<file path="src/rtl/pong_pkg.sv">
// rtl/pong_pkg.sv - shared Pong geometry, state encoding and paddle motion helper
package pong_pkg;

    localparam logic [9:0] TELA_L    = 10'd640;
    localparam logic [9:0] TELA_A    = 10'd480;
    localparam logic [9:0] PAREDE    = 10'd6;
    localparam logic [9:0] BOLA_TAM  = 10'd20;
    localparam logic [9:0] BARRA_L   = 10'd15;
    localparam logic [9:0] BARRA_A   = 10'd80;
    localparam logic [9:0] BARRA_E_X = 10'd0;
    localparam logic [9:0] BARRA_D_X = 10'd630;
    localparam logic [9:0] CENTRO_X  = 10'd310;
    localparam logic [9:0] CENTRO_Y  = 10'd230;

    // Derived limits: ball/paddle travel range, bounce columns and the right goal line
    localparam logic [9:0] BOLA_Y_MAX  = TELA_A - BOLA_TAM;
    localparam logic [9:0] BARRA_Y_MAX = TELA_A - BARRA_A;
    localparam logic [9:0] BATE_E      = BARRA_E_X + BARRA_L + 10'd1;
    localparam logic [9:0] BATE_D      = BARRA_D_X - BOLA_TAM;
    localparam logic [9:0] GOL_D       = TELA_L - BOLA_TAM;

    typedef enum logic [2:0] {ESPERA, SAQUE, JOGO, PONTO, FIM} estado_t;

    function automatic logic [9:0] mover_barra(input logic [9:0] y, input logic up,
                                               input logic down, input logic [9:0] vel);
        logic [10:0] soma;
        soma = {1'b0, y} + {1'b0, vel};
        mover_barra = y;
        if (up && !down)
            mover_barra = (y < PAREDE + vel) ? PAREDE : y - vel;
        else if (down && !up)
            mover_barra = (soma >= {1'b0, BARRA_Y_MAX}) ? BARRA_Y_MAX : soma[9:0];
    endfunction

endpackage

</file>
<file path="src/rtl/sync_borda.sv">
// rtl/sync_borda.sv - 2-FF synchronizer with registered rising-edge pulse
module sync_borda (
    input  logic Clock,
    input  logic Reset,
    input  logic din,
    output logic level,
    output logic pulse
);

    logic s1, s2, s3;

    always_ff @(posedge Clock) begin
        if (Reset) begin
            s1    <= 1'b0;
            s2    <= 1'b0;
            s3    <= 1'b0;
            pulse <= 1'b0;
        end else begin
            s1    <= din;
            s2    <= s1;
            s3    <= s2;
            pulse <= s2 & ~s3;
        end
    end

    assign level = s2;

endmodule

</file>
<file path="src/rtl/pong_logica.sv">
// rtl/pong_logica.sv - Pong game-state engine: paddles, ball, scoring and match sequence
module pong_logica
    import pong_pkg::*;
#(
    parameter int VEL_BOLA     = 2,
    parameter int VEL_BARRA    = 4,
    parameter int PLACAR_MAX   = 9,
    parameter int ESPERA_SAQUE = 60
) (
    input  logic       Clock,
    input  logic       Reset,
    input  logic       VSync,
    input  logic       start,
    input  logic       btn_e_up,
    input  logic       btn_e_down,
    input  logic       btn_d_up,
    input  logic       btn_d_down,
    output logic [9:0] bola_x,
    output logic [9:0] bola_y,
    output logic [9:0] barra_e_y,
    output logic [9:0] barra_d_y,
    output logic [3:0] placar_e,
    output logic [3:0] placar_d
);

    localparam logic [9:0] VB   = 10'(VEL_BOLA);
    localparam logic [9:0] VR   = 10'(VEL_BARRA);
    localparam logic [3:0] PMAX = 4'(PLACAR_MAX);
    localparam int         CW   = $clog2(ESPERA_SAQUE + 1);
    localparam logic [CW-1:0] CNT_FIM = CW'(ESPERA_SAQUE - 1);

    // Index order: VSync, start, e_up, e_down, d_up, d_down
    logic [5:0] entradas, niveis, pulsos;
    logic       unused_sinais;

    assign entradas = {btn_d_down, btn_d_up, btn_e_down, btn_e_up, start, VSync};

    for (genvar i = 0; i < 6; i++) begin : g_sync
        sync_borda u_sync (
            .Clock (Clock),
            .Reset (Reset),
            .din   (entradas[i]),
            .level (niveis[i]),
            .pulse (pulsos[i])
        );
    end

    // Frame and start act on edges, the paddle buttons on levels
    assign unused_sinais = &{1'b0, niveis[1:0], pulsos[5:2]};

    estado_t       estado;
    logic [CW-1:0] cnt;
    logic          dir_x, dir_y, ponto_e;
    logic [10:0]   nx, ny;
    logic          sobre_e, sobre_d, perde_e, perde_d;
    logic          tick, start_p;

    assign tick    = pulsos[0];
    assign start_p = pulsos[1];

    always_comb begin
        nx = dir_x ? {1'b0, bola_x} + {1'b0, VB} : {1'b0, bola_x} - {1'b0, VB};
        ny = dir_y ? {1'b0, bola_y} + {1'b0, VB} : {1'b0, bola_y} - {1'b0, VB};
        sobre_e = ({1'b0, bola_y} + {1'b0, BOLA_TAM} > {1'b0, barra_e_y}) &&
                  ({1'b0, bola_y} < {1'b0, barra_e_y} + {1'b0, BARRA_A});
        sobre_d = ({1'b0, bola_y} + {1'b0, BOLA_TAM} > {1'b0, barra_d_y}) &&
                  ({1'b0, bola_y} < {1'b0, barra_d_y} + {1'b0, BARRA_A});
        // Left miss is decided on the current x so the subtraction above may wrap harmlessly
        perde_e = !dir_x && (bola_x < VB + 10'd1);
        perde_d = dir_x && (nx >= {1'b0, GOL_D}) && !sobre_d;
    end

    always_ff @(posedge Clock) begin
        if (Reset) begin
            estado    <= ESPERA;
            cnt       <= '0;
            dir_x     <= 1'b1;
            dir_y     <= 1'b1;
            ponto_e   <= 1'b0;
            bola_x    <= CENTRO_X;
            bola_y    <= CENTRO_Y;
            barra_e_y <= 10'd200;
            barra_d_y <= 10'd200;
            placar_e  <= 4'd0;
            placar_d  <= 4'd0;
        end else begin
            case (estado)
                ESPERA: if (start_p) begin
                    estado <= SAQUE;
                    cnt    <= '0;
                end
                SAQUE: if (tick) begin
                    barra_e_y <= mover_barra(barra_e_y, niveis[2], niveis[3], VR);
                    barra_d_y <= mover_barra(barra_d_y, niveis[4], niveis[5], VR);
                    if (cnt == CNT_FIM) begin
                        estado <= JOGO;
                        cnt    <= '0;
                    end else begin
                        cnt <= cnt + 1'b1;
                    end
                end
                JOGO: if (tick) begin
                    barra_e_y <= mover_barra(barra_e_y, niveis[2], niveis[3], VR);
                    barra_d_y <= mover_barra(barra_d_y, niveis[4], niveis[5], VR);
                    if (perde_e || perde_d) begin
                        estado  <= PONTO;
                        ponto_e <= perde_d;
                    end else begin
                        if (!dir_x && nx <= {1'b0, BATE_E} && sobre_e) begin
                            bola_x <= BATE_E;
                            dir_x  <= 1'b1;
                        end else if (dir_x && nx >= {1'b0, BATE_D} && sobre_d) begin
                            bola_x <= BATE_D;
                            dir_x  <= 1'b0;
                        end else begin
                            bola_x <= nx[9:0];
                        end
                        if (ny <= {1'b0, PAREDE}) begin
                            bola_y <= PAREDE;
                            dir_y  <= 1'b1;
                        end else if (ny >= {1'b0, BOLA_Y_MAX}) begin
                            bola_y <= BOLA_Y_MAX;
                            dir_y  <= 1'b0;
                        end else begin
                            bola_y <= ny[9:0];
                        end
                    end
                end
                PONTO: begin
                    bola_x <= CENTRO_X;
                    bola_y <= CENTRO_Y;
                    cnt    <= '0;
                    // Serve goes toward the player who just conceded
                    if (ponto_e) begin
                        placar_e <= placar_e + 4'd1;
                        dir_x    <= 1'b1;
                        estado   <= (placar_e + 4'd1 == PMAX) ? FIM : SAQUE;
                    end else begin
                        placar_d <= placar_d + 4'd1;
                        dir_x    <= 1'b0;
                        estado   <= (placar_d + 4'd1 == PMAX) ? FIM : SAQUE;
                    end
                end
                FIM: if (start_p) begin
                    placar_e <= 4'd0;
                    placar_d <= 4'd0;
                    cnt      <= '0;
                    estado   <= SAQUE;
                end
                default: estado <= ESPERA;
            endcase
        end
    end

endmodule
</file>
<file path="config.mk">
export PLATFORM = asap7
export DESIGN_NAME = pong_logica
export DESIGN_NICKNAME = d
export VERILOG_FILES = /design/src/rtl/pong_pkg.sv /design/src/rtl/sync_borda.sv /design/src/rtl/pong_logica.sv
export SDC_FILE = /design/constraint.sdc
export NUM_CORES = 1
export LEC_CHECK = 0
export ABC_AREA = 1
export BUFFER_PORTS_ARGS = -buffer_cell BUFx2_ASAP7_75t_R
export CAP_MARGIN = 20
export CORE_ASPECT_RATIO = 0.9
export CORE_MARGIN = 2.5
export CORE_UTILIZATION = 44
export CORNER = BC
export CTS_CLUSTER_SIZE = 28
export DETAILED_ROUTE_END_ITERATION = 12
export PLACE_DENSITY = 0.62
export SLEW_MARGIN = 10
export SYNTH_ARGS = -nofsm -noshare
export SYNTH_HDL_FRONTEND = slang
export SYNTH_SLANG_ARGS = --single-unit
</file>
<file path="constraint.sdc">
# times in ps, capacitances in fF
create_clock -name Clock -period 400 [get_ports Clock]
set_input_delay 20 -clock Clock [delete_from_list [all_inputs] [get_ports Clock]]
set_output_delay 20 -clock Clock [all_outputs]
set_load 1 [all_outputs]
</file>
==> results of run 1 <==
## worst reg2reg max path: cells and delay by family (launching register included)
kind,cells,stage delay [ps]
xor+xnor,1,31
simple gates,7,105
compound gates,2,25
fa+ha+maj,3,78
buf+inv,4,49
flops,1,54
## state kept, by name, summed over array words and instances (netlist names), 3 cells and up
register / flops
barra_e_y: 9
cnt: 6
placar_d: 4
g_sync.u_sync.s1: 6
bola_x: 9
g_sync.u_sync.level: 6
estado: 3
placar_e: 4
barra_d_y: 9
bola_y: 8
## placed cells by master, fill, tap and decap left out, drive strengths merged
cell and count:
AND2 34, AND3 25, AND4 4, AND5 1, AO21 54, AO22 4
AO221 2, AO32 3, AOI21 66, AOI211 3, AOI221 5, BUF 89
CKINVDC 1, DFFHQN 71, FA 4, INV 141, MAJ 4, NAND2 136
NAND3 15, NOR2 111, NOR3 6, OA21 23, OA211 12, OAI21 47
OR3 1, OR4 11, OR5 2, TIELO 5, XNOR2 18, XOR2 44
## metrics by stage
stage / power [µW] / util (%)
2_1_floorplan: 362 / -
3_3_place_gp: 368 / 46.8
3_5_place_dp: 368 / 46.8
4_1_cts: 591 / 48.2
5_1_grt: 603 / 48.2
6_report: 588 / 48.2
## synth_stat cells, types with 4 or more instances
cell,instances
AND2x2,34
AND3x1,25
AND4x1,4
AO21x1,54
AO22x1,4
AOI21x1,66
AOI221x1,5
BUFx2,31
BUFx3,4
BUFx6f,6
DFFHQNx1,71
FAx1,4
INVx1,127
INVx2,7
MAJx2,4
NAND2x1,124
NAND2x2,12
NAND3x1,14
NOR2x1,108
NOR3x1,6
OA211x2,12
OA21x2,23
OAI21x1,47
OR4x1,11
XNOR2x2,16
XOR2x2,41
## how the worst max path moves through the flow
stage / start / endpoint / slack [ps] / cells after the start
2_1_floorplan: bola_y[2] / bola_y[1] / 40 / 19
3_3_place_gp: bola_y[1] / bola_y[1] / 51 / 18
3_5_place_dp: bola_y[1] / bola_y[1] / 45 / 18
4_1_cts: bola_y[1] / bola_y[1] / 48 / 18
5_1_grt: bola_y[1] / bola_y[1] / 29 / 18
6_report: bola_y[1] / bola_y[4] / 49 / 17
## layer usage
metal	up-vias	routed length, µm	GRT usage [%]
M1	2909	-	-
M6	0	0	0
M2	3832	921	15.6
M7	-	0	0
M3	298	935	12.0
M4	44	169	1.89
M5	0	42	1.09
## kinds of logic after synthesis
kind of cell	after synthesis	share of synthesized area (%)
AND/OR/NAND/NOR	346	33.0
AO/OA/AOI/OAI	219	24.3
buffers and inverters	183	10.7
flip-flops	71	20.6
XOR/XNOR	62	9.99
adder cells (fa/ha/maj)	8	1.34
other	1	0.0436
## area by class of cell
cell class	instances	area share, %
clock buffer	11	1.37
clock inverter	5	0.721
inverter	137	5.77
multi-input combinational	635	64.2
sequential	71	19.3
tap	104	2.83
tie	5	0.204
timing repair buffer	78	5.53
## report_power, final
group / internal [µW] / switching (µW)
combinational: 33.9 / 49.0
sequential: 272 / 5.45
clock: 105 / 124
==> impl_results.md, run 1 <==
* Status: finished, final reports clean
* Overflow after GRT at 0
* Setup Buffers After CTS at 0
* Worst Setup End Kind: flop
* Crit path max-delay family: simple AND/OR/NAND/NOR gates
* Count of cell types in the netlist at 40
* Via Count at slightly above 7,000
* ANT cells at 0
* Pwr Density at roughly 5500 nW/µm²
* Via density at 6.77
* Last weighted congestion value of the routability-driven placer at roughly 0.56
* Critical path's slowest cell: DFFHQNx1
* Reg2reg path depth at 17
* Routed WL at 2070 µm
* Hold depth at 4
* Detail Placement HPWL at 1640 µm
* Multi-input gate area at 68.8 µm²
* WL/cell at approximately 2.0 µm
* Cells after Synth at around 900
* Pre-CTS WS at about 45 ps
* Crit start category: flop
* Post-CTS Hold Buffers at 12
* Drt first pass iters at 4
* Critical path buffer and inverter count at 4
* Post-synth ARST share at 0%
* # placed instances at 1,018
* CTS H-tree depth at 3
* Sinks on Clock Net at 71
* Share of cells above drive strength 1 at a little over a quarter
* IO Pins at 56
* Fin worst setup slack at approximately 49 ps
* PostCTS Resize Cnt at 0
* Core area at between 200 and 250 µm²
* Setup CP Type: reg2reg
* GRT Total Usage at ~6.3%
* Number of setup violations in the final report at 0
* Vias in the first global route at between 6,000 and 7,000
* Fill count at about 1,200
* Fin area at between 100 and 150 µm²
* Max-cap check violation count at 0
* Clk root buf: BUFx4
* First-pass GRT wire length at between 3000 and 4000 µm
* Post-Place Cell Area at between 100 and 150 µm²
* Final net count at ~950
* Worst skew pair latency at slightly below 50 ps
* Part of the Yosys area used for sequential elements at around a fifth
* Worst path max stage delay at ~54 ps
* Starting density of the core at between 40% and 50%
* Slew Limit Headroom at a little over half
* Site Rows at 52
* Syn. warnings at 1
* Start point of the worst hold path: btn_d_up
* Post-Syn Area per Cell at 0.113 µm²
* RSZ-0062 raised after global routing: no
* Chip height at between 15 and 20 µm
* Largest net degree at the start of global routing at 42
* PortBufs at 50
* Drt first-iter violations at between 100 and 150
* Drt drc at 0
* Reg clk slew, reported paths at approximately 22 ps
* Critical Path RT at roughly 440 ps
* Worst Path Max Fanout at 5
* Register area at a little over 20 µm²
* Synthesized flop and latch total at 71
* Die area at around 400 µm²
* Achievable Freq at 2850 MHz
* CTS tree: done
* Most numerous cell on the critical path: INVx1
* WP data arrival at approximately 390 ps
* Worst hold endpoint: g_sync[4].u_sync.s1
* Final Hold Viols at 0
* Worst vdd ir at ~0.0027 V
* Post-synth top area share at about 21%
* Clk_skew at slightly below 4 ps
* Non-filler cells in the finished layout at 1,046
* Area Growth Syn to Fin at 6.85%
* Predominant post-synthesis flop cell: DFFHQNx1
* Hold crit path type: in2reg
* Post-layout min period at 351 ps
* Number of routed nets with antenna violations at 0
* Max Root-Sink Buffers at 2
* Die W at 20.9 µm
* Final Cycle Share at between 80% and 90%
* Synthesized cell area at around 100 µm²
* Worst-margin pin slew at approximately 150 ps
* Slew Limit Fails at 0
* Reg2reg start: bola_y[1]
* Critical-path cell list: INVx1 -> FAx1 -> INVx1 -> FAx1 -> FAx1 -> XOR2x2 -> INVx1 -> NOR2x1 -> INVx1 -> AO21x1 -> AND2x2 -> NAND2x1 -> NAND2x1 -> NOR2x1 -> AND3x1 -> NAND2x1 -> AOI21x1
* Area leader, netlist: DFFHQNx1
* Cts bufs inserted at 9
* R2r setup slk at roughly 49 ps
* RR Endpoint: bola_y[4]
* Leak at roughly 0.076 µW
* Dominant cells by area after synthesis: DFFHQNx1, NAND2x1, NOR2x1
* Hold slack at 2.82 ps
* Final TNS setup at 0 ps
No activity file was read; power rests on OpenSTA's default activity.
==> run 2: changes to the inputs <==
--- a/config.mk
+++ b/config.mk
@@ -10,11 +10,13 @@
 export CAP_MARGIN = 20
 export CORE_ASPECT_RATIO = 0.9
 export CORE_MARGIN = 2.5
-export CORE_UTILIZATION = 44
+export CORE_UTILIZATION = 35
 export CORNER = BC
 export CTS_CLUSTER_SIZE = 28
 export DETAILED_ROUTE_END_ITERATION = 12
-export PLACE_DENSITY = 0.62
+export GPL_ROUTABILITY_DRIVEN = 1
+export PLACE_DENSITY = 0.52
+export SKIP_LAST_GASP = 1
 export SLEW_MARGIN = 10
 export SYNTH_ARGS = -nofsm -noshare
 export SYNTH_HDL_FRONTEND = slang
==> run 2 against run 1 <==
  * Clock power is 14% higher
  * Power is 5.4% higher
  * Clock-buffer cell count stayed put
  * Highest routed layer unchanged
  * Critical endpoint is now bola_y[6]
==> impl_results.md, run 2 (same netlist as run 1, synthesis figures left out) <==
* Final net count at 952 (was 949)
* Comb pwr share at 13.4% (was 14.1%)
* Slew Limit Headroom at 53.3% (was 53.8%)
* Setup Buffers After CTS at 0 (unchanged)
* WL/cell at 2.03 µm (was 1.98 µm)
* Post-layout min period at 349 ps (was 351 ps)
* Vias in the first global route at 6,468 (was 6,561)
* Critical path buffer and inverter count at 3 (was 4)
* Post-CTS Hold Buffers at 12 (unchanged)
* Worst Setup End Kind: flop (unchanged)
* Via density at 6.67 (was 6.77)
* Final Cycle Share at 87.3% (was 87.9%)
* Leak at 0.0770 µW (was 0.0761 µW)
* Worst path max stage delay at 43 ps (was 54 ps)
* Number of routed nets with antenna violations at 0 (unchanged)
* Critical-path cell list: BUFx3 -> OAI21x1 -> NAND2x2 -> INVx3 -> NOR2x2 -> XOR2x2 -> NAND2x1 -> NOR2x1 -> NAND2x1 -> NAND2x1 -> OAI21x1 -> OAI21x1 -> AOI21x1 -> BUFx3 -> AOI21x1 -> NAND2x2 (was INVx1 -> FAx1 -> INVx1 -> FAx1 -> FAx1 -> XOR2x2 -> INVx1 -> NOR2x1 -> INVx1 -> AO21x1 -> AND2x2 -> NAND2x1 -> NAND2x1 -> NOR2x1 -> AND3x1 -> NAND2x1 -> AOI21x1)
* Internal at 438 µW (was 410 µW)
* Detail Placement HPWL at 1740 µm (was 1640 µm)
* Overflow after GRT at 0 (unchanged)
* Tot Pwr at 620 µW (was 588 µW)
* Die W at 22.8 µm (was 20.9 µm)
* Routed WL at 2160 µm (was 2070 µm)
* Register share of total power at 44.7% (was 47.1%)
* Max Root-Sink Buffers at 2 (unchanged)
* Crit path max-delay family: compound AO/OA/AOI/OAI gates (was simple AND/OR/NAND/NOR gates)
* Switching part of the total at 29.3% (was 30.3%)
* Cts bufs inserted at 9 (unchanged)
* Chip height at 21.1 µm (was 19.3 µm)
* Pwr Density at 5730 nW/µm² (was 5490 nW/µm²)
* Drt first pass iters at 3 (was 4)
* Setup CP Type: reg2reg (unchanged)
* ANT cells at 0 (unchanged)
* Die area at 481 µm² (was 404 µm²)
* Crit start category: flop (unchanged)
* Status: finished, final reports clean (unchanged)
* Critical path's slowest cell: DFFHQNx1 (unchanged)
* Worst skew pair latency at 51 ps (was 50 ps)
* GRT Total Usage at 5.47% (was 6.30%)
* Commonest non-fill, non-tap cell in the layout: INVx1 (unchanged)
* Clk root buf: BUFx4 (unchanged)
* Final Util at 38.9% (was 48.2%)
* Slew Limit Fails at 0 (unchanged)
* CTS tree: done (unchanged)
* Final Hold Viols at 0 (unchanged)
* Number of setup violations in the final report at 0 (unchanged)
* Last weighted congestion value of the routability-driven placer at 0.538 (was 0.562)
* RSZ-0062 raised after global routing: no (unchanged)
* Core area at 278 µm² (was 222 µm²)
* Area Growth Syn to Fin at 7.82% (was 6.85%)
* Hold crit path type: in2reg (unchanged)
* Largest net degree at the start of global routing at 42 (unchanged)
* Post-Place Cell Area at 105 µm² (was 104 µm²)
* Critical Path RT at 441 ps (was 440 ps)
* Share of cells above drive strength 1 at 26.8% (was 26.5%)
* Drt drc at 0 (unchanged)
* Achievable Freq at 2860 MHz (was 2850 MHz)
* P_sw at 181 µW (was 178 µW)
* Largest registers: barra_d_y x9, barra_e_y x9, bola_x x9 (unchanged)
* PostCTS Resize Cnt at 0 (unchanged)
* IO Pins at 56 (unchanged)
* Worst vdd ir at 0.00218 V (was 0.00270 V)
* WP data arrival at 390 ps (was 391 ps)
* Reg2reg start: bola_y[2] (was bola_y[1])
* Setup crit start: bola_y[2] (was bola_y[1])
* Sinks on Clock Net at 71 (unchanged)
* Clk_skew at 3.68 ps (was 3.98 ps)
* Starting density of the core at 36.0% (was 45.1%)
* Most frequent cells in the layout: INVx1, NAND2x1, NOR2x1 (unchanged)
* Via Count at 7,082 (was 7,083)
* Final TNS setup at 0 ps (unchanged)
* Worst-margin pin slew at 149 ps (was 148 ps)
* CTS H-tree depth at 3 (unchanged)
* First-pass GRT wire length at 3420 µm (was 3320 µm)
* Clock power frac at 41.9% (was 38.8%)
* Fill count at 1,454 (was 1,239)
* Site Rows at 58 (was 52)
* Worst Path Max Fanout at 12 (was 5)
* Reg clk slew, reported paths at 21 ps (was 22 ps)
* PortBufs at 50 (unchanged)
* Start point of the worst hold path: btn_e_down (was btn_d_up)
* Fin area at 108 µm² (was 107 µm²)
* Max-cap check violation count at 0 (unchanged)
* Hold slack at 2.86 ps (was 2.82 ps)
* Drt first-iter violations at 125 (was 144)
## run 2: through the flow
step           setup WS (ps)  instances
2_1_floorplan           39.6        894
3_3_place_gp            55.9       1033
3_5_place_dp            50.8       1033
4_1_cts                 50.6       1061
5_1_grt                 36.0       1061
6_report                50.9       1061
## run 2: cell type report
cell class | instances | area (µm²) | share of cell area (%)
multi-input cells | 635 | 68.8 | 63.7
flip-flops and latches | 71 | 20.7 | 19.2
repair buffers | 81 | 6.18 | 5.72
inverters | 137 | 6.18 | 5.72
well taps | 116 | 3.38 | 3.13
clock buffers | 11 | 1.79 | 1.66
clock inverters | 5 | 0.816 | 0.755
tie cells | 5 | 0.219 | 0.202
## run 2: path summary, 6_finish.rpt
| check | endpoint | slack, ps | cells after the start |
|---|---|---|---|
| worst max register to register | bola_y[6] | 51 | 16 |
| worst min register to register | g_sync[3].u_sync.level | 33 | 1 |
| worst max-delay path | bola_y[6] | 51 | 16 |
| worst min-delay path | g_sync[3].u_sync.s1 | 3 | 4 |
## run 2: power by group through the flow
stage / clock, µW / sequential [µW] / combinational [µW]
after detailed placement: 0 / 288 / 80.9
final: 260 / 277 / 83.1
after CTS: 265 / 277 / 83.7
after global routing: 273 / 277 / 88.2
after floorplan: 0 / 286 / 75.7
after global placement: 0 / 288 / 81.2
## run 2: tightest hold or removal path, stage by stage
cell,delay (ps)
BUFx2,10
BUFx2,12
BUFx2,12
AND2x2,12
## run 2: layer usage
layer | vias to the layer above | routed length (µm) | track usage, %
M1 | 2917 | - | -
M2 | 3867 | 1010 | 13.7
M3 | 252 | 960 | 10.1
M4 | 46 | 133 | 1.48
M5 | 0 | 50 | 1.12
M6 | 0 | 0 | 0
M7 | - | 0 | 0
==> run 3: changes to the inputs <==
--- a/config.mk
+++ b/config.mk
@@ -5,7 +5,6 @@
 export SDC_FILE = /design/constraint.sdc
 export NUM_CORES = 1
 export LEC_CHECK = 0
-export ABC_AREA = 1
 export BUFFER_PORTS_ARGS = -buffer_cell BUFx2_ASAP7_75t_R
 export CAP_MARGIN = 20
 export CORE_ASPECT_RATIO = 0.9
@@ -15,7 +14,7 @@
 export CTS_CLUSTER_SIZE = 28
 export DETAILED_ROUTE_END_ITERATION = 12
 export GPL_ROUTABILITY_DRIVEN = 1
-export PLACE_DENSITY = 0.52
+export PLACE_DENSITY_LB_ADDON = 0.3
 export SKIP_LAST_GASP = 1
 export SLEW_MARGIN = 10
 export SYNTH_ARGS = -nofsm -noshare
==> run 3 against run 2 <==
  * Maximum frequency fell by 0.98%
  * Power is 10% lower
  * Worst hold slack better by 1.4 ps
  * Cell count shrank 16%
  * Combinational power is 10% higher
  * Clock-buffer cell count shrank 1
  * Highest routed layer unchanged
  * Worst setup slack worse by 3.4 ps
==> impl_results.md, run 3 <==
* Status: finished, final reports clean (unchanged)
* Crit start category: flop (unchanged)
* Critical path buffer and inverter count at 1 (was 3)
* Crit path max-delay family: compound AO/OA/AOI/OAI gates (unchanged)
* Leak at 0.0662 µW (was 0.0770 µW)
* Worst vdd ir at 0.00169 V (was 0.00218 V)
* Chip height at 19.9 µm (was 21.1 µm)
* Vias in the first global route at 6,191 (was 6,468)
* Worst Path Max Fanout at 12 (unchanged)
* Final TNS setup at 0 ps (unchanged)
* Slew Limit Fails at 0 (unchanged)
* Starting density of the core at 35.9% (was 36.0%)
* Critical Path RT at 446 ps (was 441 ps)
* Largest registers: barra_d_y x9, barra_e_y x9, bola_x x9 (unchanged)
* Post-Syn Area per Cell at 0.117 µm² (was 0.113 µm²)
* Slew Limit Headroom at 41.3% (was 53.3%)
* Max-cap check violation count at 0 (unchanged)
* ANT cells at 0 (unchanged)
* Number of routed nets with antenna violations at 0 (unchanged)
* Site Rows at 54 (was 58)
* Worst skew pair latency at 48 ps (was 51 ps)
* Most frequent cells in the layout: DFFHQNx1, INVx1, AO21x1, BUFx2, OR3x1 (was INVx1, NAND2x1, NOR2x1)
* Drt drc at 0 (unchanged)
* Cells after Synth at 740 (was 890)
* Cts bufs inserted at 9 (unchanged)
* Fin area at 92.3 µm² (was 108 µm²)
* Critical path's slowest cell: DFFHQNx1 (unchanged)
* CTS H-tree depth at 3 (unchanged)
* Detail Placement HPWL at 1510 µm (was 1740 µm)
* Clk_skew at 3.06 ps (was 3.68 ps)
* Post-CTS Hold Buffers at 12 (unchanged)
* Die area at 430 µm² (was 481 µm²)
* Final net count at 786 (was 952)
* Post-layout min period at 353 ps (was 349 ps)
* Clk root buf: BUFx4 (unchanged)
* Drt first-iter violations at 225 (was 125)
* Hold depth at 4 (unchanged)
* IO Pins at 56 (unchanged)
* Overflow after GRT at 0 (unchanged)
* Share of cells above drive strength 1 at 34.7% (was 26.8%)
* Largest net degree at the start of global routing at 45 (was 42)
* Die W at 21.6 µm (was 22.8 µm)
* Core area at 241 µm² (was 278 µm²)
* PortBufs at 50 (unchanged)
* Count of cell types in the netlist at 47 (was 40)
* Sinks on Clock Net at 71 (unchanged)
* Number of setup violations in the final report at 0 (unchanged)
* Worst Setup End Kind: flop (unchanged)
* RR Endpoint: bola_y[4] (was bola_y[6])
* Start point of the worst hold path: start (was btn_e_down)
* Critical-path cell list: INVx3 -> FAx1 -> FAx1 -> OR4x1 -> NAND3x1 -> AND5x1 -> AOI21x1 -> OA211x2 -> OA211x2 -> OA21x2 (was BUFx3 -> OAI21x1 -> NAND2x2 -> INVx3 -> NOR2x2 -> XOR2x2 -> NAND2x1 -> NOR2x1 -> NAND2x1 -> NAND2x1 -> OAI21x1 -> OAI21x1 -> AOI21x1 -> BUFx3 -> AOI21x1 -> NAND2x2)
* Synthesized flop and latch total at 71 (unchanged)
* RSZ-0062 raised after global routing: no (unchanged)
* Commonest non-fill, non-tap cell in the layout: DFFHQNx1 (was INVx1)
* WP data arrival at 399 ps (was 390 ps)
* GRT Total Usage at 5.62% (was 5.47%)
* Drt first pass iters at 4 (was 3)
* PostCTS Resize Cnt at 0 (unchanged)
* Area Growth Syn to Fin at 6.59% (was 7.82%)
* Reg2reg start: bola_y[3] (was bola_y[2])
* Synth top cells by count: DFFHQNx1, INVx1, AO21x1 (was INVx1, NAND2x1, NOR2x1)
* Part of the Yosys area used for sequential elements at 23.9% (was 20.6%)
* Pwr Density at 6030 nW/µm² (was 5730 nW/µm²)
* Worst-margin pin slew at 188 ps (was 149 ps)
* Reg2reg path depth at 10 (was 16)
* Achievable Freq at 2840 MHz (was 2860 MHz)
* Post-synth ARST share at 0% (unchanged)
* WL/cell at 2.29 µm (was 2.03 µm)
* Via density at 7.91 (was 6.67)
* Last weighted congestion value of the routability-driven placer at 0.567 (was 0.538)
* Reg clk slew, reported paths at 19 ps (was 21 ps)
* Final Cycle Share at 88.1% (was 87.3%)
* Top-count cell post-synth: DFFHQNx1 (was INVx1)
* Final Hold Viols at 0 (unchanged)
* Post-synth top area share at 23.9% (was 20.6%)
* Worst path max stage delay at 73 ps (was 43 ps)
* Via Count at 7,011 (was 7,082)
* Routed WL at 2030 µm (was 2160 µm)
* Worst hold endpoint: g_sync[1].u_sync.s1 (was g_sync[3].u_sync.s1)
* R2r setup slk at 47 ps (was 51 ps)
* CTS tree: done (unchanged)
* Setup Buffers After CTS at 0 (unchanged)
* Setup CP Type: reg2reg (unchanged)
* Predominant post-synthesis flop cell: DFFHQNx1 (unchanged)
* Syn. warnings at 1 (unchanged)
* Synthesized cell area at 86.6 µm² (was 100 µm²)
* Dominant cells by area after synthesis: DFFHQNx1, AO21x1, OR3x1 (was DFFHQNx1, NAND2x1, NOR2x1)
* Hold crit path type: in2reg (unchanged)
* Max Root-Sink Buffers at 2 (unchanged)
* First-pass GRT wire length at 3160 µm (was 3420 µm)
* Area leader, netlist: DFFHQNx1 (unchanged)
* Post-Place Cell Area at 89.8 µm² (was 105 µm²)
-- run 3: cell count changes in the layout (fill, tap and decap cells not counted), moves of 13 or more --
cell,before,now
NOR2x1,108,27
OR3x1,1,49
XOR2x2,41,7
OAI21x1,47,14
AO32x1,3,17
OA211x2,12,27
AND2x2,34,48
INVx1,127,69
OA21x2,23,36
NAND2x1,124,37
AND3x1,25,40
AO221x1,2,18
AOI21x1,66,16
-- run 3: worst max path at each step --
stage / to / slack [ps] / startpoint / cells after the start
2_1_floorplan: bola_y[4] / 30 / bola_y[2] / 14
3_3_place_gp: bola_y[4] / 49 / bola_y[2] / 12
3_5_place_dp: bola_y[4] / 45 / bola_y[2] / 12
4_1_cts: bola_y[4] / 50 / bola_y[3] / 11
5_1_grt: bola_y[1] / 38 / bola_y[2] / 14
6_report: bola_y[4] / 47 / bola_y[3] / 10
-- run 3: final cells by class --
type / instances / area (µm²)
Tie cell: 5 / 0.219
Sequential cell: 71 / 20.7
Clock buffer: 10 / 1.15
Timing Repair Buffer: 75 / 5.66
Multi-Input combinational cell: 535 / 57.5
Inverter: 77 / 3.50
Fill cell: 1220 / 149
Clock inverter: 5 / 0.394
Tap cell: 108 / 3.15
-- run 3: layer usage --
metal  track usage [%]  wire, µm  vias to the layer above
M3                10.1       893                      383
M5                1.20        48                        0
M4                2.11       206                       47
M6                   0         0                        0
M7                   0         0                        -
M2                14.0       885                     3861
M1                   -         -                     2720
-- run 3: tightest hold or removal path: cells and delay by family --
family | cells | cell delay, ps
and+or+nand+nor | 1 | 12
buffers and inverters | 3 | 34
-- run 3: per-stage QoR --
step / hold WS (ps) / power, µW / setup slack (ps) / util (%) / cells
after floorplan: 22.2 / 373 / 30.0 / - / 744
after detailed placement: 33.0 / 383 / 45.4 / 37.3 / 859
final: 4.27 / 556 / 47.5 / 38.3 / 886
after CTS: 2.48 / 561 / 49.8 / 38.3 / 886
after global placement: 32.9 / 383 / 48.6 / 37.3 / 859
after global routing: 1.13 / 573 / 37.7 / 38.3 / 886
-- run 3: cells by family after synthesis --
logic type / Yosys count / synth area share, %
xor+xnor: 31 / 5.76
flops: 71 / 23.9
compound gates: 228 / 30.3
fa+ha+maj: 9 / 1.70
simple gates: 267 / 28.7
buf+inv: 133 / 9.62
other cells: 1 / 0.0505
-- run 3: report_power, final --
part	internal (µW)	switching [µW]	leakage (µW)
combinational	40.8	50.9	0.0540
sequential	274	9.01	0.0109
clock	77.7	104	0.00119
